This run uses the ASAP7 PDK with modified .lib files. The gates' delay, capacitance and power values were changed, so the results differ from those of the original ASAP7. The other PDK files (.lef, .gds, wire RC) are unchanged.

$ cat config.mk
export PLATFORM = asap7
export DESIGN_NAME = serial_tx_scheduler
export DESIGN_NICKNAME = d
export VERILOG_FILES = /design/src/rtl/serial_sched_defs.sv /design/src/rtl/rr_arbiter.sv /design/src/rtl/serial_tx_scheduler.sv
export SDC_FILE = /design/constraint.sdc
export NUM_CORES = 1
export LEC_CHECK = 0
export ABC_AREA = 1
export BUFFER_PORTS_ARGS = -buffer_cell BUFx2_ASAP7_75t_R
export CAP_MARGIN = 20
export CORE_UTILIZATION = 31
export CORNER = WC
export CTS_BUF_LIST = BUFx2_ASAP7_75t_R BUFx4_ASAP7_75t_R BUFx8_ASAP7_75t_R
export CTS_CLUSTER_DIAMETER = 50
export DETAILED_ROUTE_END_ITERATION = 12
export PLACE_DENSITY_LB_ADDON = 0.25
export SYNTH_ARGS = -nofsm -noshare
export SYNTH_HDL_FRONTEND = slang
export SYNTH_HIERARCHICAL = 1
export SYNTH_MINIMUM_KEEP_SIZE = 0
export SYNTH_SLANG_ARGS = --single-unit
export WC_NLDM_LIB_FILES = /design/modified/asap7sc7p5t_AO_RVT_SS_nldm_211120.lib /design/modified/asap7sc7p5t_INVBUF_RVT_SS_nldm_220122.lib /design/modified/asap7sc7p5t_OA_RVT_SS_nldm_211120.lib /design/modified/asap7sc7p5t_SIMPLE_RVT_SS_nldm_211120.lib /design/modified/asap7sc7p5t_SEQ_RVT_SS_nldm_220123.lib
$ cat constraint.sdc
# times in ps, capacitances in fF
create_clock -name clk -period 1030 [get_ports clk]
set_clock_uncertainty 15 [all_clocks]
set_input_delay 51.5 -clock clk [delete_from_list [all_inputs] [get_ports clk]]
set_output_delay 51.5 -clock clk [all_outputs]
set_load 5 [all_outputs]
$ cat src/rtl/serial_sched_defs.sv
// -----------------------------------------------------------------------------
// serial_sched_defs
//   Shared definitions for the serial transmitter scheduler and its
//   round-robin arbiter.
//   Contents:
//     sched_state_e : 2-bit scheduler state encoding
//     TIMER_W       : width of the acknowledge timeout counter (covers 1..255)
//     clog2()       : ceiling log2, usable in constant expressions
// -----------------------------------------------------------------------------
package serial_sched_defs;

    typedef enum logic [1:0] {
        ST_IDLE      = 2'd0,
        ST_ISSUE     = 2'd1,
        ST_WAIT_ACK  = 2'd2,
        ST_WAIT_DONE = 2'd3
    } sched_state_e;

    localparam int TIMER_W = 8;

    // Smallest r with 2**r >= value. Returns 0 for value <= 1, so callers
    // that need a non-zero index width clamp the result to 1 themselves.
    function automatic int clog2(input int value);
        int result;
        result = 0;
        for (int i = 0; i < 31; i++) begin
            if ((1 << i) < value) begin
                result = i + 1;
            end
        end
        return result;
    endfunction

endpackage

$ cat src/rtl/rr_arbiter.sv
// -----------------------------------------------------------------------------
// rr_arbiter
//   Combinational round-robin pick. The search starts at last_grant_i + 1
//   (mod N) and takes the first requester whose request bit is set, so the
//   most recently served requester has the lowest priority.
//   Ports:
//     req_i        in  N    request vector
//     last_grant_i in  IDW  index of the previously served requester (< N)
//     grant_o      out N    one-hot winner, all zero when req_i is zero
//     grant_idx_o  out IDW  index of the winner, zero when req_i is zero
// -----------------------------------------------------------------------------
module rr_arbiter
    import serial_sched_defs::*;
#(
    parameter  int N   = 4,
    localparam int IDW = (clog2(N) < 1) ? 1 : clog2(N)
) (
    input  logic [N-1:0]   req_i,
    input  logic [IDW-1:0] last_grant_i,
    output logic [N-1:0]   grant_o,
    output logic [IDW-1:0] grant_idx_o
);

    // cand[k] is the requester examined at search offset k+1 from last grant;
    // hit[k] tells whether that requester is asking.
    logic [IDW-1:0] cand [N];
    logic [N-1:0]   hit;

    for (genvar gi = 0; gi < N; gi++) begin : g_cand
        // One extra bit so last_grant + offset (at most 2N-1) cannot wrap.
        logic [IDW:0] sum;
        assign sum         = {1'b0, last_grant_i} + (IDW+1)'(gi + 1);
        assign cand[gi]    = (sum >= (IDW+1)'(N)) ? IDW'(sum - (IDW+1)'(N))
                                                  : sum[IDW-1:0];
        assign hit[gi]     = req_i[cand[gi]];
    end

    // Walk offsets from farthest to nearest so the nearest hit is the one
    // left standing.
    always_comb begin
        grant_o     = '0;
        grant_idx_o = '0;
        for (int i = N - 1; i >= 0; i--) begin
            if (hit[i]) begin
                grant_o          = '0;
                grant_o[cand[i]] = 1'b1;
                grant_idx_o      = cand[i];
            end
        end
    end

endmodule

$ cat src/rtl/serial_tx_scheduler.sv
// -----------------------------------------------------------------------------
// serial_tx_scheduler
//   Shares one serial transmitter among N byte producers. In IDLE, with the
//   transmitter not busy, one requester is chosen round-robin, its word is
//   accepted with a one-cycle ready pulse and latched. The following cycle
//   strobes the transmitter, then the block waits for busy to rise
//   (acknowledge) and fall (frame end). If busy does not rise within
//   ACK_TIMEOUT cycles of the strobe, ack_err pulses and the word is dropped.
//   Ports:
//     clk        in   1        rising-edge clock
//     rst        in   1        synchronous active-high reset
//     req_valid  in   N        per-requester word available
//     req_data   in   N*WIDTH  requester i word at [i*WIDTH +: WIDTH]
//     req_ready  out  N        one-hot acceptance pulse
//     tx_ce      out  1        one-cycle start strobe to the transmitter
//     tx_data    out  WIDTH    word to transmit, stable for the whole frame
//     tx_busy    in   1        transmitter busy flag
//     grant_id   out  IDW      requester owning the current/last frame
//     active     out  1        high while a frame is owned
//     ack_err    out  1        one-cycle pulse on acknowledge timeout
// -----------------------------------------------------------------------------
module serial_tx_scheduler
    import serial_sched_defs::*;
#(
    parameter  int WIDTH       = 8,
    parameter  int N           = 4,
    parameter  int ACK_TIMEOUT = 15,
    localparam int IDW         = (clog2(N) < 1) ? 1 : clog2(N)
) (
    input  logic                 clk,
    input  logic                 rst,
    input  logic [N-1:0]         req_valid,
    input  logic [N*WIDTH-1:0]   req_data,
    output logic [N-1:0]         req_ready,
    output logic                 tx_ce,
    output logic [WIDTH-1:0]     tx_data,
    input  logic                 tx_busy,
    output logic [IDW-1:0]       grant_id,
    output logic                 active,
    output logic                 ack_err
);

    // ------------------------------------------------------------------
    // State and datapath registers
    // ------------------------------------------------------------------
    sched_state_e       state_q,      state_d;
    logic [WIDTH-1:0]   tx_data_q,    tx_data_d;
    logic [IDW-1:0]     grant_id_q,   grant_id_d;
    logic [IDW-1:0]     last_grant_q, last_grant_d;
    logic [TIMER_W-1:0] timer_q,      timer_d;

    // ------------------------------------------------------------------
    // Requester word slices
    // ------------------------------------------------------------------
    logic [WIDTH-1:0] data_arr [N];

    for (genvar gi = 0; gi < N; gi++) begin : g_slice
        assign data_arr[gi] = req_data[gi*WIDTH +: WIDTH];
    end

    // ------------------------------------------------------------------
    // Round-robin pick
    // ------------------------------------------------------------------
    logic [N-1:0]   arb_grant;
    logic [IDW-1:0] arb_idx;

    rr_arbiter #(
        .N (N)
    ) u_arb (
        .req_i        (req_valid),
        .last_grant_i (last_grant_q),
        .grant_o      (arb_grant),
        .grant_idx_o  (arb_idx)
    );

    // A new frame may only start when the transmitter is idle; this also
    // covers a frame left running by a reset in the middle of it.
    logic can_grant;
    assign can_grant = (state_q == ST_IDLE) && !tx_busy && (|req_valid);

    // Timer reads 1 in the last WAIT_ACK cycle allowed; busy still wins there.
    logic timeout_hit;
    assign timeout_hit = (state_q == ST_WAIT_ACK) && !tx_busy &&
                         (timer_q == TIMER_W'(1));

    // ------------------------------------------------------------------
    // State register
    // ------------------------------------------------------------------
    always_ff @(posedge clk) begin
        if (rst) begin
            state_q      <= ST_IDLE;
            tx_data_q    <= '0;
            grant_id_q   <= '0;
            last_grant_q <= IDW'(N - 1);
            timer_q      <= '0;
        end else begin
            state_q      <= state_d;
            tx_data_q    <= tx_data_d;
            grant_id_q   <= grant_id_d;
            last_grant_q <= last_grant_d;
            timer_q      <= timer_d;
        end
    end

    // ------------------------------------------------------------------
    // Next-state logic
    // ------------------------------------------------------------------
    always_comb begin
        state_d      = state_q;
        tx_data_d    = tx_data_q;
        grant_id_d   = grant_id_q;
        last_grant_d = last_grant_q;
        timer_d      = timer_q;

        case (state_q)
            ST_IDLE: begin
                if (can_grant) begin
                    state_d    = ST_ISSUE;
                    tx_data_d  = data_arr[arb_idx];
                    grant_id_d = arb_idx;
                end
            end

            ST_ISSUE: begin
                // Busy is deliberately not looked at here: even if it is
                // already high, acknowledge is taken in WAIT_ACK.
                timer_d = TIMER_W'(ACK_TIMEOUT);
                state_d = ST_WAIT_ACK;
            end

            ST_WAIT_ACK: begin
                if (tx_busy) begin
                    state_d = ST_WAIT_DONE;
                end else if (timeout_hit) begin
                    // Word is dropped; the requester still counts as served.
                    state_d      = ST_IDLE;
                    last_grant_d = grant_id_q;
                    timer_d      = '0;
                end else begin
                    timer_d = timer_q - TIMER_W'(1);
                end
            end

            ST_WAIT_DONE: begin
                if (!tx_busy) begin
                    state_d      = ST_IDLE;
                    last_grant_d = grant_id_q;
                end
            end

            default: begin
                state_d = ST_IDLE;
            end
        endcase
    end

    // ------------------------------------------------------------------
    // Outputs
    // ------------------------------------------------------------------
    always_comb begin
        req_ready = '0;
        // Gated by rst so no word is taken in a cycle whose state update
        // is overridden by reset.
        if (can_grant && !rst) begin
            req_ready = arb_grant;
        end
        tx_ce    = (state_q == ST_ISSUE);
        active   = (state_q != ST_IDLE);
        ack_err  = timeout_hit;
        tx_data  = tx_data_q;
        grant_id = grant_id_q;
    end

endmodule

$ cat asap7_excerpts/config.mk
# Excerpt of asap7/config.mk
# The design's config.mk overrides what is set with ?=.
export DONT_USE_CELLS          = *x1p*_ASAP7* *xp*_ASAP7*
export DONT_USE_CELLS          += SDF* ICG*
export PLACE_DENSITY ?= 0.60
export MIN_ROUTING_LAYER       ?= M2
export MIN_CLK_ROUTING_LAYER   ?= M4
export MAX_ROUTING_LAYER       ?= M7
$ cat asap7_excerpts/tech.lef
# Excerpt of asap7/lef/asap7_tech_1x_201209.lef
LAYER M1
  TYPE ROUTING ;
  DIRECTION VERTICAL ;
  PITCH 0.036 ;
  WIDTH 0.018 ;
END M1
LAYER M2
  TYPE ROUTING ;
  DIRECTION HORIZONTAL ;
  WIDTH 0.018 ;
  PITCH 0.045 0.036 ;
END M2
LAYER M3
  TYPE ROUTING ;
  DIRECTION VERTICAL ;
  PITCH 0.036 ;
  WIDTH 0.018 ;
END M3
LAYER M4
  TYPE ROUTING ;
  DIRECTION HORIZONTAL ;
  PITCH 0.048 ;
  WIDTH 0.024 ;
END M4
LAYER M5
  TYPE ROUTING ;
  DIRECTION VERTICAL ;
  PITCH 0.048 ;
  WIDTH 0.024 ;
END M5
LAYER M6
  TYPE ROUTING ;
  DIRECTION HORIZONTAL ;
  PITCH 0.064 ;
  WIDTH 0.032 ;
END M6
LAYER M7
  TYPE ROUTING ;
  DIRECTION VERTICAL ;
  PITCH 0.064 ;
  WIDTH 0.032 ;
  TYPE ROUTING ;
  DIRECTION VERTICAL ;
END M7
# Excerpt of asap7/lef/asap7sc7p5t_28_R_1x_220121a.lef
SITE asap7sc7p5t
  CLASS CORE ;
  SIZE 0.054 BY 0.270 ;
END asap7sc7p5t
$ cat asap7_excerpts/setRC.tcl
# Excerpt of asap7/setRC.tcl
# Resistance in kohm and capacitance in fF, per um of wire. Final timing uses extracted values instead.
set_layer_rc -layer M2 -resistance 4.62311E-02 -capacitance 1.84542E-01
set_layer_rc -layer M3 -resistance 3.63251E-02 -capacitance 1.53955E-01
set_layer_rc -layer M4 -resistance 2.03083E-02 -capacitance 1.89434E-01
set_layer_rc -layer M5 -resistance 1.93005E-02 -capacitance 1.71593E-01
set_layer_rc -layer M6 -resistance 1.18619E-02 -capacitance 1.76146E-01
set_layer_rc -layer M7 -resistance 1.25311E-02 -capacitance 1.47030E-01
set_wire_rc -signal -resistance 3.23151E-02 -capacitance 1.73323E-01
set_wire_rc -clock -resistance 5.13971E-02 -capacitance 1.44549E-01
$ cat asap7_excerpts/modified/cells.lib
/* modified .lib: these are not the original PDK's values */
/* An excerpt, not the whole library; the values are the modified ones that the flow read. It holds,
   for a selection of cell families, the type with the most total area after synthesis (run 1). It
   also covers part of the worst setup path after layout (run 1). Some of that path's arcs have
   their delay table, with only the index points near the path's slews and loads. Where several
   tables fit an arc's edges, the slowest sets its delay; tables that set no delay on this path are
   left out. The other tables are samples, cut to their first index points. Units and nominal
   conditions, the same in each file, are given once. Other cells, attributes and tables are
   omitted. */
/* /design/modified/asap7sc7p5t_AO_RVT_SS_nldm_211120.lib (modified) */
library (asap7sc7p5t_AO_RVT_SS_nldm_211120) {
  delay_model : table_lookup;
  capacitive_load_unit (1,ff);
  leakage_power_unit : "1pW";
  time_unit : "1ps";
  voltage_unit : "1V";
  nom_voltage : 0.63;
  lu_table_template (delay_template_7x7_x1) {
    variable_1 : input_net_transition;
    variable_2 : total_output_net_capacitance;
  }
  power_lut_template (power_template_7x7_x1) {
    variable_1 : input_transition_time;
    variable_2 : total_output_net_capacitance;
  }
  cell (AOI21x1_ASAP7_75t_R) {
    area : 0.11664;
    leakage_power () {
      value : 2351.4;
    }
    pin (Y) {
      direction : output;
      function : "(!A1 * !B) + (!A2 * !B)";
      max_capacitance : 23.04;
      timing () {
        related_pin : "A2";
        timing_sense : negative_unate;
        timing_type : combinational;
        cell_rise (delay_template_7x7_x1) {
          index_1 ("10, 20, 40");
          index_2 ("0.72, 1.44");
          values ( \
            "11.5405, 14.8229", \
            "13.3637, 16.6452", \
            "16.2179, 20.02" \
          );
        }
      }
      internal_power () {
        related_pin : "B";
        when : "(!A1 * !A2)";
        rise_power (power_template_7x7_x1) {
          index_1 ("5, 10");
          index_2 ("0.36, 0.72, 1.44");
          values ( \
            "0.17858, 0.180767, 0.182894", \
            "0.175503, 0.176662, 0.179672" \
          );
        }
      }
    }
    pin (A1) {
      direction : input;
      capacitance : 1.42064;
      rise_capacitance : 1.40872;
      fall_capacitance : 1.42064;
    }
    pin (A2) {
      direction : input;
      capacitance : 1.22179;
      rise_capacitance : 1.22179;
      fall_capacitance : 1.21868;
    }
    pin (B) {
      direction : input;
      capacitance : 1.47156;
      rise_capacitance : 1.47156;
      fall_capacitance : 1.46865;
    }
  }
}
/* /design/modified/asap7sc7p5t_INVBUF_RVT_SS_nldm_220122.lib (modified) */
library (asap7sc7p5t_INVBUF_RVT_SS_nldm_211120) {
  lu_table_template (delay_template_7x7_x1) {
    variable_1 : input_net_transition;
    variable_2 : total_output_net_capacitance;
  }
  cell (BUFx12f_ASAP7_75t_R) {
    area : 0.26244;
    leakage_power () {
      value : 22744;
    }
    pin (Y) {
      direction : output;
      function : "A";
      max_capacitance : 368.64;
      timing () {
        related_pin : "A";
        timing_sense : positive_unate;
        timing_type : combinational;
        cell_rise (delay_template_7x7_x1) {
          index_1 ("5, 10");
          index_2 ("5.76, 11.52");
          values ( \
            "14.4335, 17.1504", \
            "15.7464, 18.4641" \
          );
        }
      }
    }
    pin (A) {
      direction : input;
      capacitance : 3.00259;
      rise_capacitance : 3.00259;
      fall_capacitance : 3.00125;
    }
  }
  cell (INVx1_ASAP7_75t_R) {
    area : 0.04374;
    leakage_power () {
      value : 820.303;
    }
    pin (Y) {
      direction : output;
      function : "!A";
      max_capacitance : 46.08;
      timing () {
        related_pin : "A";
        timing_sense : negative_unate;
        timing_type : combinational;
        cell_rise (delay_template_7x7_x1) {
          index_1 ("10, 20");
          index_2 ("11.52, 23.04, 46.08");
          values ( \
            "59.0483, 112.764, 220.167", \
            "61.6746, 115.425, 222.67" \
          );
        }
      }
    }
    pin (A) {
      direction : input;
      capacitance : 0.538252;
      rise_capacitance : 0.538252;
      fall_capacitance : 0.537644;
    }
  }
}
/* /design/modified/asap7sc7p5t_OA_RVT_SS_nldm_211120.lib (modified) */
library (asap7sc7p5t_OA_RVT_SS_nldm_211120) {
  lu_table_template (delay_template_7x7_x1) {
    variable_1 : input_net_transition;
    variable_2 : total_output_net_capacitance;
  }
  cell (OAI21x1_ASAP7_75t_R) {
    area : 0.11664;
    leakage_power () {
      value : 2921.09;
    }
    pin (Y) {
      direction : output;
      function : "(!A1 * !A2) + (!B)";
      max_capacitance : 46.08;
      timing () {
        related_pin : "B";
        timing_sense : negative_unate;
        timing_type : combinational;
        when : "(!A1 * A2)";
        cell_fall (delay_template_7x7_x1) {
          index_1 ("10, 20");
          index_2 ("0.72, 1.44");
          values ( \
            "11.1422, 13.9873", \
            "14.0035, 16.8747" \
          );
        }
      }
    }
    pin (A1) {
      direction : input;
      capacitance : 1.38812;
      rise_capacitance : 1.38812;
      fall_capacitance : 1.37495;
    }
    pin (A2) {
      direction : input;
      capacitance : 1.1804;
      rise_capacitance : 1.1804;
      fall_capacitance : 1.17787;
    }
    pin (B) {
      direction : input;
      capacitance : 1.57621;
      rise_capacitance : 1.57496;
      fall_capacitance : 1.57621;
    }
  }
}
/* /design/modified/asap7sc7p5t_SIMPLE_RVT_SS_nldm_211120.lib (modified) */
library (asap7sc7p5t_SIMPLE_RVT_SS_nldm_211120) {
  lu_table_template (delay_template_7x7_x1) {
    variable_1 : input_net_transition;
    variable_2 : total_output_net_capacitance;
  }
  power_lut_template (power_template_7x7_x1) {
    variable_1 : input_transition_time;
    variable_2 : total_output_net_capacitance;
  }
  cell (AND2x2_ASAP7_75t_R) {
    area : 0.08748;
    pin (Y) {
      direction : output;
      function : "(A * B)";
      max_capacitance : 92.16;
      timing () {
        related_pin : "A";
        timing_sense : positive_unate;
        timing_type : combinational;
        cell_rise (delay_template_7x7_x1) {
          index_1 ("20, 40");
          index_2 ("1.44, 2.88");
          values ( \
            "17.1625, 20.1625", \
            "19.7429, 22.7055" \
          );
        }
      }
    }
    pin (A) {
      direction : input;
      capacitance : 0.545945;
      rise_capacitance : 0.545945;
      fall_capacitance : 0.533328;
    }
    pin (B) {
      direction : input;
      capacitance : 0.598273;
      rise_capacitance : 0.597663;
      fall_capacitance : 0.598273;
    }
  }
  cell (AND2x4_ASAP7_75t_R) {
    area : 0.1458;
    leakage_power () {
      value : 10163.1;
    }
    pin (Y) {
      direction : output;
      function : "(A * B)";
      max_capacitance : 184.32;
    }
    pin (A) {
      direction : input;
      capacitance : 1.16243;
      rise_capacitance : 1.16243;
      fall_capacitance : 1.13858;
    }
    pin (B) {
      direction : input;
      capacitance : 1.11615;
      rise_capacitance : 1.11549;
      fall_capacitance : 1.11615;
    }
  }
  cell (NAND2x1_ASAP7_75t_R) {
    area : 0.08748;
    leakage_power () {
      value : 2468.16;
    }
    pin (Y) {
      direction : output;
      function : "(!A) + (!B)";
      max_capacitance : 46.08;
      timing () {
        related_pin : "B";
        timing_sense : negative_unate;
        timing_type : combinational;
        cell_rise (delay_template_7x7_x1) {
          index_1 ("40, 80, 160");
          index_2 ("1.44, 2.88, 5.76");
          values ( \
            "15.2816, 20.3957, 30.0707", \
            "20.4423, 27.3653, 37.8478", \
            "27.5994, 37.1973, 51.5757" \
          );
        }
      }
      internal_power () {
        related_pin : "B";
        rise_power (power_template_7x7_x1) {
          index_1 ("5, 10, 20");
          index_2 ("0.72, 1.44");
          values ( \
            "0.157931, 0.162871", \
            "0.151445, 0.15763", \
            "0.146408, 0.149744" \
          );
        }
      }
    }
    pin (A) {
      direction : input;
      capacitance : 1.21162;
      rise_capacitance : 1.21162;
      fall_capacitance : 1.16907;
    }
    pin (B) {
      direction : input;
      capacitance : 1.21102;
      rise_capacitance : 1.2109;
      fall_capacitance : 1.21102;
    }
  }
  cell (NOR2x1_ASAP7_75t_R) {
    area : 0.08748;
    leakage_power () {
      value : 1650.09;
    }
    pin (Y) {
      direction : output;
      function : "(!A * !B)";
      max_capacitance : 46.08;
    }
    pin (A) {
      direction : input;
      capacitance : 0.883793;
      rise_capacitance : 0.858306;
      fall_capacitance : 0.883793;
    }
    pin (B) {
      direction : input;
      capacitance : 0.898315;
      rise_capacitance : 0.898315;
      fall_capacitance : 0.896695;
    }
  }
  cell (NOR2x2_ASAP7_75t_R) {
    area : 0.1458;
    pin (Y) {
      direction : output;
      function : "(!A * !B)";
      max_capacitance : 92.16;
      timing () {
        related_pin : "A";
        timing_sense : negative_unate;
        timing_type : combinational;
        cell_fall (delay_template_7x7_x1) {
          index_1 ("160, 320");
          index_2 ("2.88, 5.76");
          values ( \
            "41.785, 53.2676", \
            "58.7121, 74.1849" \
          );
        }
      }
    }
    pin (A) {
      direction : input;
      capacitance : 1.70152;
      rise_capacitance : 1.65303;
      fall_capacitance : 1.70152;
    }
    pin (B) {
      direction : input;
      capacitance : 1.81159;
      rise_capacitance : 1.81159;
      fall_capacitance : 1.80922;
    }
  }
  cell (OR3x1_ASAP7_75t_R) {
    area : 0.08748;
    leakage_power () {
      value : 2271.29;
    }
    pin (Y) {
      direction : output;
      function : "(A) + (B) + (C)";
      max_capacitance : 46.08;
      timing () {
        related_pin : "A";
        timing_sense : positive_unate;
        timing_type : combinational;
        cell_rise (delay_template_7x7_x1) {
          index_1 ("5, 10, 20");
          index_2 ("0.72, 1.44, 2.88");
          values ( \
            "12.128, 15.2005, 21.0879", \
            "13.2275, 16.315, 22.2302", \
            "15.4201, 18.4913, 24.3393" \
          );
        }
      }
    }
    pin (A) {
      direction : input;
      capacitance : 0.664507;
      rise_capacitance : 0.664507;
      fall_capacitance : 0.663611;
    }
    pin (B) {
      direction : input;
      capacitance : 0.618193;
      rise_capacitance : 0.610214;
      fall_capacitance : 0.618193;
    }
    pin (C) {
      direction : input;
      capacitance : 0.618823;
      rise_capacitance : 0.608013;
      fall_capacitance : 0.618823;
    }
  }
}
/* /design/modified/asap7sc7p5t_SEQ_RVT_SS_nldm_220123.lib (modified) */
library (asap7sc7p5t_SEQ_RVT_SS_nldm_220123) {
  lu_table_template (delay_template_7x7) {
    variable_1 : input_net_transition;
    variable_2 : total_output_net_capacitance;
  }
  power_lut_template (passive_power_template_7x1) {
    variable_1 : input_transition_time;
  }
  cell (DFFHQNx1_ASAP7_75t_R) {
    area : 0.2916;
    leakage_power () {
      value : 4974.22;
    }
    pin (QN) {
      direction : output;
      function : "IQN";
      max_capacitance : 46.08;
      timing () {
        related_pin : "CLK";
        timing_sense : non_unate;
        timing_type : rising_edge;
        cell_fall (delay_template_7x7) {
          index_1 ("40, 80");
          index_2 ("0.72, 1.44, 2.88");
          values ( \
            "48.724, 53.7039, 61.5546", \
            "55.1075, 60.0822, 67.9296" \
          );
        }
      }
    }
    pin (CLK) {
      direction : input;
      capacitance : 0.415373;
      rise_capacitance : 0.415307;
      fall_capacitance : 0.415373;
      internal_power () {
        when : "(!D * !QN)";
        fall_power (passive_power_template_7x1) {
          index_1 ("5, 10");
          values ( \
            "0.43325, 0.431231" \
          );
        }
      }
    }
    pin (D) {
      direction : input;
      capacitance : 0.487995;
      rise_capacitance : 0.487995;
      fall_capacitance : 0.482351;
    }
    ff (IQN,IQNN) {
      clocked_on : "CLK";
      next_state : "!D";
    }
  }
}
Results with the modified .lib:
======== After elaboration in Yosys (flattened, before gate mapping) ========
Cells that the tools add are included.
word-level totals
  bits in registers ....................... 22
  input bits .............................. 39
  output and inout bits ................... 17
  word-level logic and storage cells ...... 101
cells by class
  add/sub/neg operators ................... 9
  order comparisons ....................... 13
  equality and inequality tests ........... 9
  muxes and demuxes ....................... 44
  bitwise logic cells ..................... 1
  reductions and logical operators ........ 20
operator list
  cell                   count
  $mux W8                4
  $mux W2                15
  $mux W4                5
  $bmux W8 S2            1
  $pmux W8 S2            1
  $ge A3 B3 Y1 const B   5
  $lt A2 B3 Y1 const B   4
  $logic_and A1 B1 Y1    9
  $bmux W1 S2            4
  $demux W1 S2           4
  $eq A8 B1 Y1 const B   1
  $ge A2 B1 Y1 const B   4
  $mux W1                8
  $ne A2 B2 Y1 const B   4
  $pmux W2 S4            1
  $sub A2 B1 Y2 const B  4
  $sub A8 B1 Y8 const B  1
  $add A2 B2 Y3 const B  2
  $reduce_bool A2 Y1     3
  $eq A2 B2 Y1 const B   2
  $pmux W2 S2            1
  $reduce_and A2 Y1      2
  $reduce_and A4 Y1      1
  $reduce_or A4 Y1       1
  8 further kinds        9

======== Longest topological paths before layout ========
Gate-level depths: netlist (run 1).
  depth in word-level cells ............... 13
  gate-level depth with buffers ........... 17
  mapped depth without buffers ............ 15

======== Modules after synthesis ========
Netlist (run 1), hierarchy kept.
by module, submodules not included
  module               instances  cells each  area each (um^2)  sequential area each (um^2)
  serial_tx_scheduler  1          226         26.798            6.415
  rr_arbiter           1          73          8.136             0.000

======== Worst setup path after synthesis (run 1) ========
Ideal clock, no wire load.
  kind .................................... reg-to-reg
  from .................................... register last_grant_q[1]
  to ...................................... register tx_data_q[4], in the netlist tx_data[4]
  library setup time ...................... 15.7 ps
  arrival ................................. 346.7 ps
  data required time ...................... 999.3 ps
  path slack .............................. 652.6 ps
  cell stages (with the launch flop) ...... 17
  path buffers ............................ 3
  period minus slack after synthesis ...... 377.4 ps
  path through ............................ DFFHQNx1 -> INVx1 -> BUFx12f -> INVx8 -> AND2x4 -> NAND2x1 -> AND2x2 -> AND3x2 -> BUFx6f -> NAND2x1 -> AOI22x1 -> BUFx6f -> AND2x2 -> AO21x1 -> AOI21x1 -> NAND2x1 -> AND2x4
between the ends
  longest elaborated chain between the ends .. 13
  elaborated cells between the ends (all ways) .. 32
  classes of those cells .................. 8 x add/sub; 4 x order compare; 19 x mux; 1 x bitwise
RTL lines
  element                                               line                        source
  start, declared                                       serial_tx_scheduler.sv:49   logic [IDW-1:0] last_grant_q, last_grant_d;
  start signal, assigned                                serial_tx_scheduler.sv:94   last_grant_q <= IDW'(N - 1);
  start signal, assigned                                serial_tx_scheduler.sv:100  last_grant_q <= last_grant_d;
  $add A2 B3 Y3                                         rr_arbiter.sv:32            assign sum = {1'b0, last_grant_i} + (IDW+1)'(gi + 1);
  $ge A3 B3 Y1 / $sub A2 B1 Y2 (equally long branches)  rr_arbiter.sv:33            assign cand[gi] = (sum >= (IDW+1)'(N)) ? IDW'(sum - (IDW+1)'(N))
  $mux W2                                               rr_arbiter.sv:33
  $bmux W1 S2                                           rr_arbiter.sv:35            assign hit[gi] = req_i[cand[gi]];
  $mux W1 (implied by the code)                         rr_arbiter.sv:35
  $mux W2 (3 in series)                                 rr_arbiter.sv:44            if (hit[i]) begin
  $mux W2 (*)                                           rr_arbiter.sv:44
  via arb_idx[0]                                        serial_tx_scheduler.sv:65   logic [IDW-1:0] arb_idx;
  $not A2 Y3 (implied by the code) (*)                  serial_tx_scheduler.sv:119  tx_data_d = data_arr[arb_idx];
  $bmux W8 S2 (*)                                       serial_tx_scheduler.sv:119
  $mux W8 (implied by the code) (*) (2 in series)       serial_tx_scheduler.sv:119
  end signal, assigned                                  serial_tx_scheduler.sv:98   tx_data_q <= tx_data_d;
  end, declared                                         serial_tx_scheduler.sv:47   logic [WIDTH-1:0] tx_data_q, tx_data_d;
The timed path passes the listed nets; every way through them passes the cells marked *. The select of a mux whose other input is x is not followed.
A chain may end at the register's enable or synchronous reset.

======== Worst setup path in the final report (run 1) ========
  from .................................... register last_grant_q[0]
  to ...................................... register tx_data_q[3], in the netlist tx_data[3]
Same word-level chain as after synthesis.

======== The excerpt's cells in the synthesized netlist (run 1) ========
instances and area
  cell              count  total area (um^2)
  NAND2x1           97     8.486
  DFFHQNx1          22     6.415
  AOI21x1           31     3.616
  AND2x4            14     2.041
  AND2x2            21     1.837
  BUFx12f           4      1.050
  INVx1             24     1.050
  NOR2x1            7      0.612
  OAI21x1           3      0.350
  NOR2x2            2      0.292
  OR3x1             3      0.262
  other types (19)  71     8.923
  all cells         299    34.934

======== Worst setup path after layout (run 1), arc by arc ========
With extracted wires. A load is pins plus wire; the timer also models wire resistance, so a delay can differ from the table's value at that load.
start of the path
  kind .................................... reg-to-reg
  launch clock arrival .................... 49.2 ps
arcs
  cell      arc        transitions   wire delay to the input (ps)  slew at the input (ps)  fanout  output load (fF)  cell delay (ps)
  DFFHQNx1  CLK -> QN  rise -> fall  0.0                           40.1                    1       0.57              47.7
  INVx1     A -> Y     fall -> rise  0.0                           16.8                    11      17.04             84.9
  NOR2x2    A -> Y     rise -> fall  3.2                           189.8                   3       4.09              50.0
  NAND2x1   B -> Y     fall -> rise  0.3                           51.7                    2       1.90              18.5
  AND2x2    A -> Y     rise -> rise  0.1                           21.8                    2       1.82              18.2
  AND2x4    A -> Y     rise -> rise  0.1                           11.3                    6       8.08              20.3
  OAI21x1   B -> Y     rise -> fall  0.4                           19.6                    1       1.43              16.7
  AOI22x1   A1 -> Y    fall -> rise  0.1                           19.9                    17      19.27             97.3
  INVx5     A -> Y     rise -> fall  2.3                           214.5                   17      18.68             52.5
  AO21x1    A1 -> Y    fall -> fall  5.6                           73.6                    1       1.28              36.3
  AOI21x1   A2 -> Y    fall -> rise  0.1                           15.8                    1       1.34              15.4
  NAND2x1   B -> Y     rise -> fall  0.1                           27.9                    1       1.53              10.2
  AND2x4    A -> Y     fall -> fall  0.2                           23.1                    1       0.59              16.6
at the end point
  arrival ................................. 546.2 ps
  data required time ...................... 1068.1 ps
  path slack .............................. 522.0 ps

Results with the modified .lib:
==> flow_summary.yaml, run 1 <==
yosys:
  yosysTopAreaCell: "NAND2x1"
  syn_inst: 299
  ys_seq_elements: 22
  synthFlopType: "DFFHQNx1"
  synth-seq-area-share_pct: 18.4
  synth_area_leaders: "NAND2x1 (24%), DFFHQNx1 (18%), AOI21x1 (10%)"
  synth_most_common_cell: "NAND2x1"
  netlist.area_leader.share_pct: 24.3
  yosys_warnings: 33
  syn_area_um2: 34.9
  netlist_top_cells_count: "NAND2x1 (97), AOI21x1 (31), INVx1 (24)"
  synth_nets: 338
  synth_cell_types: 30
  ys_async_sr_fraction_pct: 0
  avgSynthCellArea_um2: 0.117
floorplan:
  die_h_um: 12.6
  ioPinCount: 56
  fp-row-count: 39
  dieArea_um2: 159
  dieWidth_um: 12.6
  initial_utilization_pct: 31.3
  design.core.area_um2: 111
placement:
  place_area_um2: 39.1
  gp_congestion: 0.503
  dp.cells: 419
  io_buffers: 55
  dp_hpwl_um: 537
timing:
  finalMaxSlewViolations: 0
  setup_viol_count_final: 0
  holdWs_ps: 25.1
  setup_tns_ps: 0
  slew_headroom_pct: 32.9
  fmax_ghz: 1.97
  hold_viol: 0
  fin_crit_sh_pct: 49.3
  rsz0062_at_grt: "false"
  min_period_ps: 508
  worst_slew_pin_slew_ps: 215
cts:
  ctsResizeCount: 0
  cts_sinks: 22
  cts_tree: "done"
  cts_setup_buffers: 0
  clkTransAtPathRegs_ps: 40
  numCtsBuffers: 3
  insertion_delay_ps: 49
  ctsHoldBuffers: 0
  htreeDepth: 1
  root_buffer: "BUFx2"
  cts_buffer_depth: 2
hold_path:
  hp-class: "in -> reg"
global_route:
  grt_max_degree: 18
  m2_usage_pct: 11.9
  grt_util_m4_pct: 1.28
  gr-usage-m3_pct: 9.64
  grt_overflow: 0
  grt_use_total_pct: 5.03
  grt_pass1_wl_um: 1080
  grt-busiest-layer: "M2"
  grt_pass1_vias: 2410
routing:
  drtIter0Drc: 59
  post-route-drc-count: 0
  drt.antenna.violating_nets: 0
  viasPerCell: 5.59
  wl_um: 647
  drt-wirelength-per-cell_um: 1.53
  vias: 2364
  first_pass_iters: 3
setup_path:
  startpoint_type: "flip-flop"
  arrival_ps: 546
  critical_path_class: "reg -> reg"
  reg2reg_slack_ps: 522
  cp.required_ps: 1068
  cpMaxStageDelayCell: "AOI22x1"
  crit_path_end_kind: "flip-flop"
  crit_chain: "INVx1 > NOR2x2 > NAND2x1 > AND2x2 > AND2x4 > OAI21x1 > AOI22x1 > INVx5 > AO21x1 > AOI21x1 > NAND2x1 > AND2x4"
  max_stage_delay_ps: 97
  cp_max_fo: 17
finish:
  design_area_um2: 39.4
  layout-drive-gt1-share_pct: 35.7
  antenna_cells: 0
  nets: 385
  final_cells: 423
  area_delta_synth_final_pct: 12.7
power:
  power.leakage_nw: 873
  ir_drop_mv: 0.821
  p_per_area_mw_per_mm2: 2620
job:
  maxCapViolCount: 0
outcome:
  status: "finished, final reports clean"
state kept, by name, summed over array words and instances, names as in the netlist:
| signal | flops |
|---|---|
| timer_q | 8 |
| tx_data | 8 |
| last_grant_q | 2 |
| state_q | 2 |
| grant_id | 2 |
area by class of cell:
type	instances	area [µm²]
Timing Repair Buffer	55	4.01
Clock buffer	4	0.321
Inverter	34	2.00
Tap cell	78	2.27
Fill cell	571	72.1
Sequential cell	22	6.42
Multi-Input combinational cell	230	24.4
critical path, delay by kind of cell (launching register included):
kind,cells,cell delay (ps)
buffers and inverters,2,137
AO/OA/AOI/OAI,4,166
AND/OR/NAND/NOR,6,134
flip-flops,1,48
per-layer routing:
layer	routed length, µm	up-vias
M7	0	-
M4	38	25
M1	-	1023
M6	0	0
M5	25	0
M3	291	88
M2	292	1228
cells by family after synthesis:
logic type / count (synthesis) / share of synthesized area, %
AND/OR/NAND/NOR: 184 / 55.2
flip-flops: 22 / 18.4
AO/OA/AOI/OAI: 46 / 14.6
buffers and inverters: 47 / 11.9
final timing paths:
check,cells after the start,from,endpoint
worst min-delay path,4,tx_busy,state_q[0]
worst max register to register,12,last_grant_q[0],tx_data[3]
worst min register to register,2,grant_id[0],grant_id[0]
worst max-delay path,12,last_grant_q[0],tx_data[3]
placed cells by master, fill, tap and decap left out, types with 5 or more instances in the layout:
cell type	n
AND2x2	21
INVx1	24
NAND3x1	15
AO21x1	10
NAND2x1	97
BUFx2	58
NOR2x1	7
AOI21x1	31
NAND2x2	5
AND2x4	14
AND3x1	9
AND3x4	5
DFFHQNx1	22
report_power, final:
part           switching (mW)  total [mW]  internal, mW
clock                 0.00605     0.00862       0.00256
sequential            0.00401      0.0289        0.0248
combinational          0.0450      0.0656        0.0199
total                  0.0550       0.103        0.0472
stage by stage:
stage | worst slack, ps | total power [mW] | util, %
final | 522 | 0.103 | 35.3
after detailed placement | 523 | 0.0958 | 35.0
after global placement | 528 | 0.0958 | 35.0
after CTS | 523 | 0.104 | 35.3
after floorplan | 653 | 0.0905 | -
after global routing | 505 | 0.108 | 35.3
No activity file was read; power rests on OpenSTA's default activity.
==> inputs of run 2 (changes only) <==
Settings changed: ABC_AREA 1 to 0.
Clock period 1030 ps to 530 ps, I/O delays scaled along.
Results with the modified .lib:
==> run 2 against run 1 <==
Non-clock buffer count up 2. Sequential power rose by 82%. Area after synthesis decreased by 29%. Final cell count shrank 22%. First-iteration DRC count decreased by 68%. Wire length is 24% lower. Sequential cell count unchanged. Clock-buffer cell count is 1 lower. Hold slack got worse by 16 ps. Cell area is 24% lower. Setup slack got worse by 380 ps. Clock power grew 81%.
==> flow_summary.yaml, run 2 <==
routing:
  drt.antenna.violating_nets: 0
  wl_um: 489
  drtIter0Drc: 19
  viasPerCell: 5.72
  post-route-drc-count: 0
  drt-wirelength-per-cell_um: 1.48
  first_pass_iters: 5
  vias: 1894
timing:
  setup_tns_ps: 0
  slew_headroom_pct: 48.7
  setup_viol_count_final: 0
  hold_viol: 0
  fin_crit_sh_pct: 74.0
  finalMaxSlewViolations: 0
  fmax_ghz: 2.55
  worst_slew_pin_slew_ps: 164
  rsz0062_at_grt: "false"
  min_period_ps: 392
finish:
  multiInputGateArea_um2: 15.4
  seq_area_um2: 6.42
  layout_commonest_cell: "BUFx2"
  layout_common_cells: "BUFx2 (59), INVx1 (41), NAND2x1 (24)"
  antenna_cells: 0
  nets: 307
  area_delta_synth_final_pct: 21.6
  final_util_pct: 39.3
  fillers: 403
  layout-drive-gt1-share_pct: 45.7
placement:
  dp_hpwl_um: 381
  gp_congestion: 0.523
  io_buffers: 55
cts:
  clkTransAtPathRegs_ps: 40
  root_buffer: "BUFx2"
  cts_buffer_depth: 2
  ctsResizeCount: 0
  cts_setup_buffers: 0
  numCtsBuffers: 3
  cts_tree: "done"
  ctsHoldBuffers: 1
  cts_sinks: 22
  insertion_delay_ps: 49
  htreeDepth: 1
setup_path:
  startpoint_type: "flip-flop"
  cp_max_fo: 13
  critical_path_class: "reg -> reg"
  crit_path_end_kind: "flip-flop"
  arrival_ps: 418
  cp.required_ps: 556
yosys:
  yosys_warnings: 33
  netlist_top_cells_count: "INVx1 (41), NAND2x1 (24), DFFHQNx1 (22)"
  synth_nets: 255
  netlist.area_leader.share_pct: 25.9
  syn_inst: 216
  yosysTopAreaCell: "DFFHQNx1"
  ys_seq_elements: 22
  synth_cell_types: 36
  synth_compound_area_share_pct: 27.3
  synthAdderAreaFrac_pct: 0
  syn_area_um2: 24.7
  synthFlopType: "DFFHQNx1"
  synth_area_leaders: "DFFHQNx1 (26%), NAND2x1 (8.5%), OA211x2 (8.5%)"
  synth_comb_area_leader: "simple AND/OR/NAND/NOR gates"
  synth_most_common_cell: "INVx1"
  ys_async_sr_fraction_pct: 0
  synthSimpleGateAreaFrac_pct: 32.1
  synthXorXnorAreaFrac_pct: 2.83
  synth-seq-area-share_pct: 25.9
  avgSynthCellArea_um2: 0.115
floorplan:
  dieArea_um2: 120
  initial_utilization_pct: 32.3
  ioPinCount: 56
  design.core.area_um2: 76.5
  fp-row-count: 32
  die_h_um: 10.9
  dieWidth_um: 10.9
global_route:
  grt_overflow: 0
  grt_pass1_wl_um: 812
  grt_use_total_pct: 5.04
  grt_pass1_vias: 1823
  grt_max_degree: 34
power:
  p_per_area_mw_per_mm2: 4600
  ir_drop_mv: 0.971
  fin_total_pwr_mw: 0.138
  power.leakage_nw: 603
job:
  maxCapViolCount: 0
outcome:
  status: "finished, final reports clean"
hold_path:
  hp-class: "in -> reg"
==> run 2: cell count changes in the layout (fill, tap and decap cells not counted), moves of 6 or more <==
cell / change
OA211x2: +18
INVx1: +17
AO21x2: +8
AND2x4: -14
AND2x2: -11
NAND3x1: -15
OA21x2: +10
AO21x1: -6
NAND2x1: -73
AOI21x1: -27
==> run 2: layer usage <==
metal | wire length, µm | track usage, % | vias up
M7 | 0 | 0 | -
M6 | 0 | 0 | 0
M5 | 14 | 1.07 | 0
M4 | 61 | 3.49 | 18
M3 | 215 | 9.25 | 99
M2 | 198 | 10.9 | 947
M1 | - | - | 830
==> run 2: path summary, 6_finish.rpt <==
check                       start         end  slack [ps]  cells after the start
hold / removal                rst  state_q[1]           9                      3
setup reg to reg  last_grant_q[1]  tx_data[5]         138                      8
setup / recovery  last_grant_q[1]  tx_data[5]         138                      8
hold reg to reg        timer_q[7]  timer_q[7]          50                      2
==> run 2: final cells by class <==
class | count | share of cell area (%)
clock buffers | 3 | 0.727
clock inverters | 1 | 0.242
inverters | 43 | 6.45
multi-input cells | 141 | 51.2
flip-flops and latches | 22 | 21.3
well taps | 64 | 6.20
repair buffers | 57 | 13.9
==> run 2: cell families after synthesis <==
kind of cell           after synthesis
AO/OA/AOI/OAI                       57
XOR/XNOR                             4
buffers and inverters               53
flip-flops                          22
AND/OR/NAND/NOR                     80
==> run 2: critical path: stages, from the launching register on <==
cell,delay [ps]
DFFHQNx1,48
INVx1,64
OA21x2,52
AO21x1,17
AO221x1,54
INVx1,39
OA211x2,59
NOR2x1,14
AO21x2,21
==> run 2: through the flow <==
stage          hold WS (ps)  instances  area (µm²)  worst slack [ps]
4_1_cts                7.25        331        30.1               133
2_1_floorplan          39.3        216        24.7               205
3_5_place_dp           48.6        326        29.7               134
3_3_place_gp           49.4        326        29.7               136
6_report               8.80        331        30.1               138
5_1_grt                8.41        331        30.1               118
==> run 2: where the power goes <==
part	switching [mW]	leakage (nW)	total (mW)	internal, mW
clock	0.0119	6.92	0.0156	0.00377
combinational	0.0442	500	0.0703	0.0256
sequential	0.00601	95.7	0.0525	0.0464
==> inputs of run 3 (changes only) <==
Clock period 530 ps to 385 ps, I/O delays scaled along.
Results with the modified .lib:
==> run 3 against run 2 <==
Register-to-register slack worse by 87 ps. Critical path depth decreased by 3. Via count grew 2.1%. Critical path type is now reg -> out. Largest cell class unchanged. Highest routed layer unchanged.
==> flow_summary.yaml, run 3 (synthesis results as in run 2) <==
floorplan:
  dieArea_um2: 120
  ioPinCount: 56
  die_h_um: 10.9
  design.core.area_um2: 76.5
  fp-row-count: 32
  dieWidth_um: 10.9
  initial_utilization_pct: 32.3
power:
  ir_drop_mv: 1.59
  p_per_area_mw_per_mm2: 6350
  power.leakage_nw: 611
timing:
  min_period_ps: 339
  setup_tns_ps: 0
  fin_crit_sh_pct: 88.1
  worst_slew_pin_slew_ps: 165
  finalMaxSlewViolations: 0
  hold_viol: 0
  slew_headroom_pct: 48.6
  holdWs_ps: 1.68
  setup_viol_count_final: 0
  rsz0062_at_grt: "false"
  fmax_ghz: 2.95
cts:
  cts_setup_buffers: 0
  ctsResizeCount: 0
  clkTransAtPathRegs_ps: 39
  cts_tree: "done"
  root_buffer: "BUFx2"
  ctsHoldBuffers: 1
  insertion_delay_ps: 50
  cts_buffer_depth: 2
  htreeDepth: 1
  numCtsBuffers: 3
  cts_sinks: 22
placement:
  dp_hpwl_um: 387
  gp_congestion: 0.517
  io_buffers: 55
finish:
  layout_commonest_cell: "BUFx2"
  antenna_cells: 0
  layout-drive-gt1-share_pct: 46.1
  multiInputGateArea_um2: 15.4
  nets: 309
  layout_common_cells: "BUFx2 (61), INVx1 (41), NAND2x1 (24)"
  fillers: 421
  seq_area_um2: 6.42
  area_delta_synth_final_pct: 22.4
setup_path:
  r2r_end: "tx_data[4]"
  arrival_ps: 305
  critical_path_class: "reg -> out"
  startpoint_type: "flip-flop"
  reg2reg_slack_ps: 51
  worstSetupStartpoint: "state_q[1]"
  reg2reg_from: "last_grant_q[0]"
  cp_max_fo: 14
  rr_worst_depth: 9
  crit_path_end_kind: "primary output"
  cp.required_ps: 351
outcome:
  status: "finished, final reports clean"
routing:
  wl_um: 498
  drtIter0Drc: 30
  vias: 1933
  wl_m3_um: 214
  viasPerCell: 5.80
  dr_wl_m4_um: 55
  drt.antenna.violating_nets: 0
  drt-wirelength-per-cell_um: 1.50
  post-route-drc-count: 0
  first_pass_iters: 3
  m2_length_um: 211
global_route:
  grt_pass1_wl_um: 839
  grt_pass1_vias: 1853
  grt_max_degree: 34
  grt_use_total_pct: 5.19
  grt_overflow: 0
job:
  maxCapViolCount: 0
hold_path:
  holdPathStages: 3
  holdPathEnd: "timer_q[4]"
  min-delay-start: "rst"
  hp-class: "in -> reg"
## run 3: worst max path at each step
stage | to | cells after the start
6_report | req_ready[2] | 5
5_1_grt | req_ready[0] | 5
4_1_cts | req_ready[3] | 5
3_5_place_dp | tx_data[4] | 9
3_3_place_gp | tx_data[4] | 9
2_1_floorplan | tx_data[3] | 11
## run 3: critical path, cell delays in order, from the launching register on
cell and delay (ps):
DFFHQNx1 82, AND2x2 30, NAND3x2 29, NOR2x1 58, AND2x2 28, BUFx2 27
## run 3: final cells by class
type / count / share of cell area, %
multi-input combinational: 141 / 50.8
clock buffer: 3 / 0.722
clock inverter: 1 / 0.241
timing repair buffer: 59 / 14.4
sequential: 22 / 21.2
tap: 64 / 6.16
inverter: 43 / 6.40
## run 3: power by group
group          leakage (nW)  total, mW  internal, mW  switching (mW)
clock                  6.92     0.0219       0.00519          0.0167
combinational           509     0.0980        0.0360          0.0614
sequential             95.7     0.0723        0.0639         0.00830
total                   611      0.192         0.105          0.0865
## run 3: per-layer routing
| metal | part of all wire [%] | GRT usage [%] | up-vias |
|---|---|---|---|
| M1 | - | - | 835 |
| M2 | 42 | 12.1 | 979 |
| M3 | 43 | 9.23 | 101 |
| M4 | 11 | 3.06 | 18 |
| M5 | 3.0 | 1.10 | 0 |
| M6 | 0 | 0 | 0 |
| M7 | 0 | 0 | - |
## run 3: per-stage QoR
stage / power [mW] / instances / util, % / instance area [µm²] / setup slack, ps
final: 0.192 / 333 / 39.6 / 30.3 / 45.8
after global routing: 0.200 / 333 / 39.6 / 30.3 / 29.8
after CTS: 0.194 / 333 / 39.6 / 30.3 / 41.5
after detailed placement: 0.173 / 328 / 39.1 / 29.9 / 53.4
after global placement: 0.173 / 328 / 39.1 / 29.9 / 56.3
after floorplan: 0.159 / 216 / - / 24.7 / 59.7
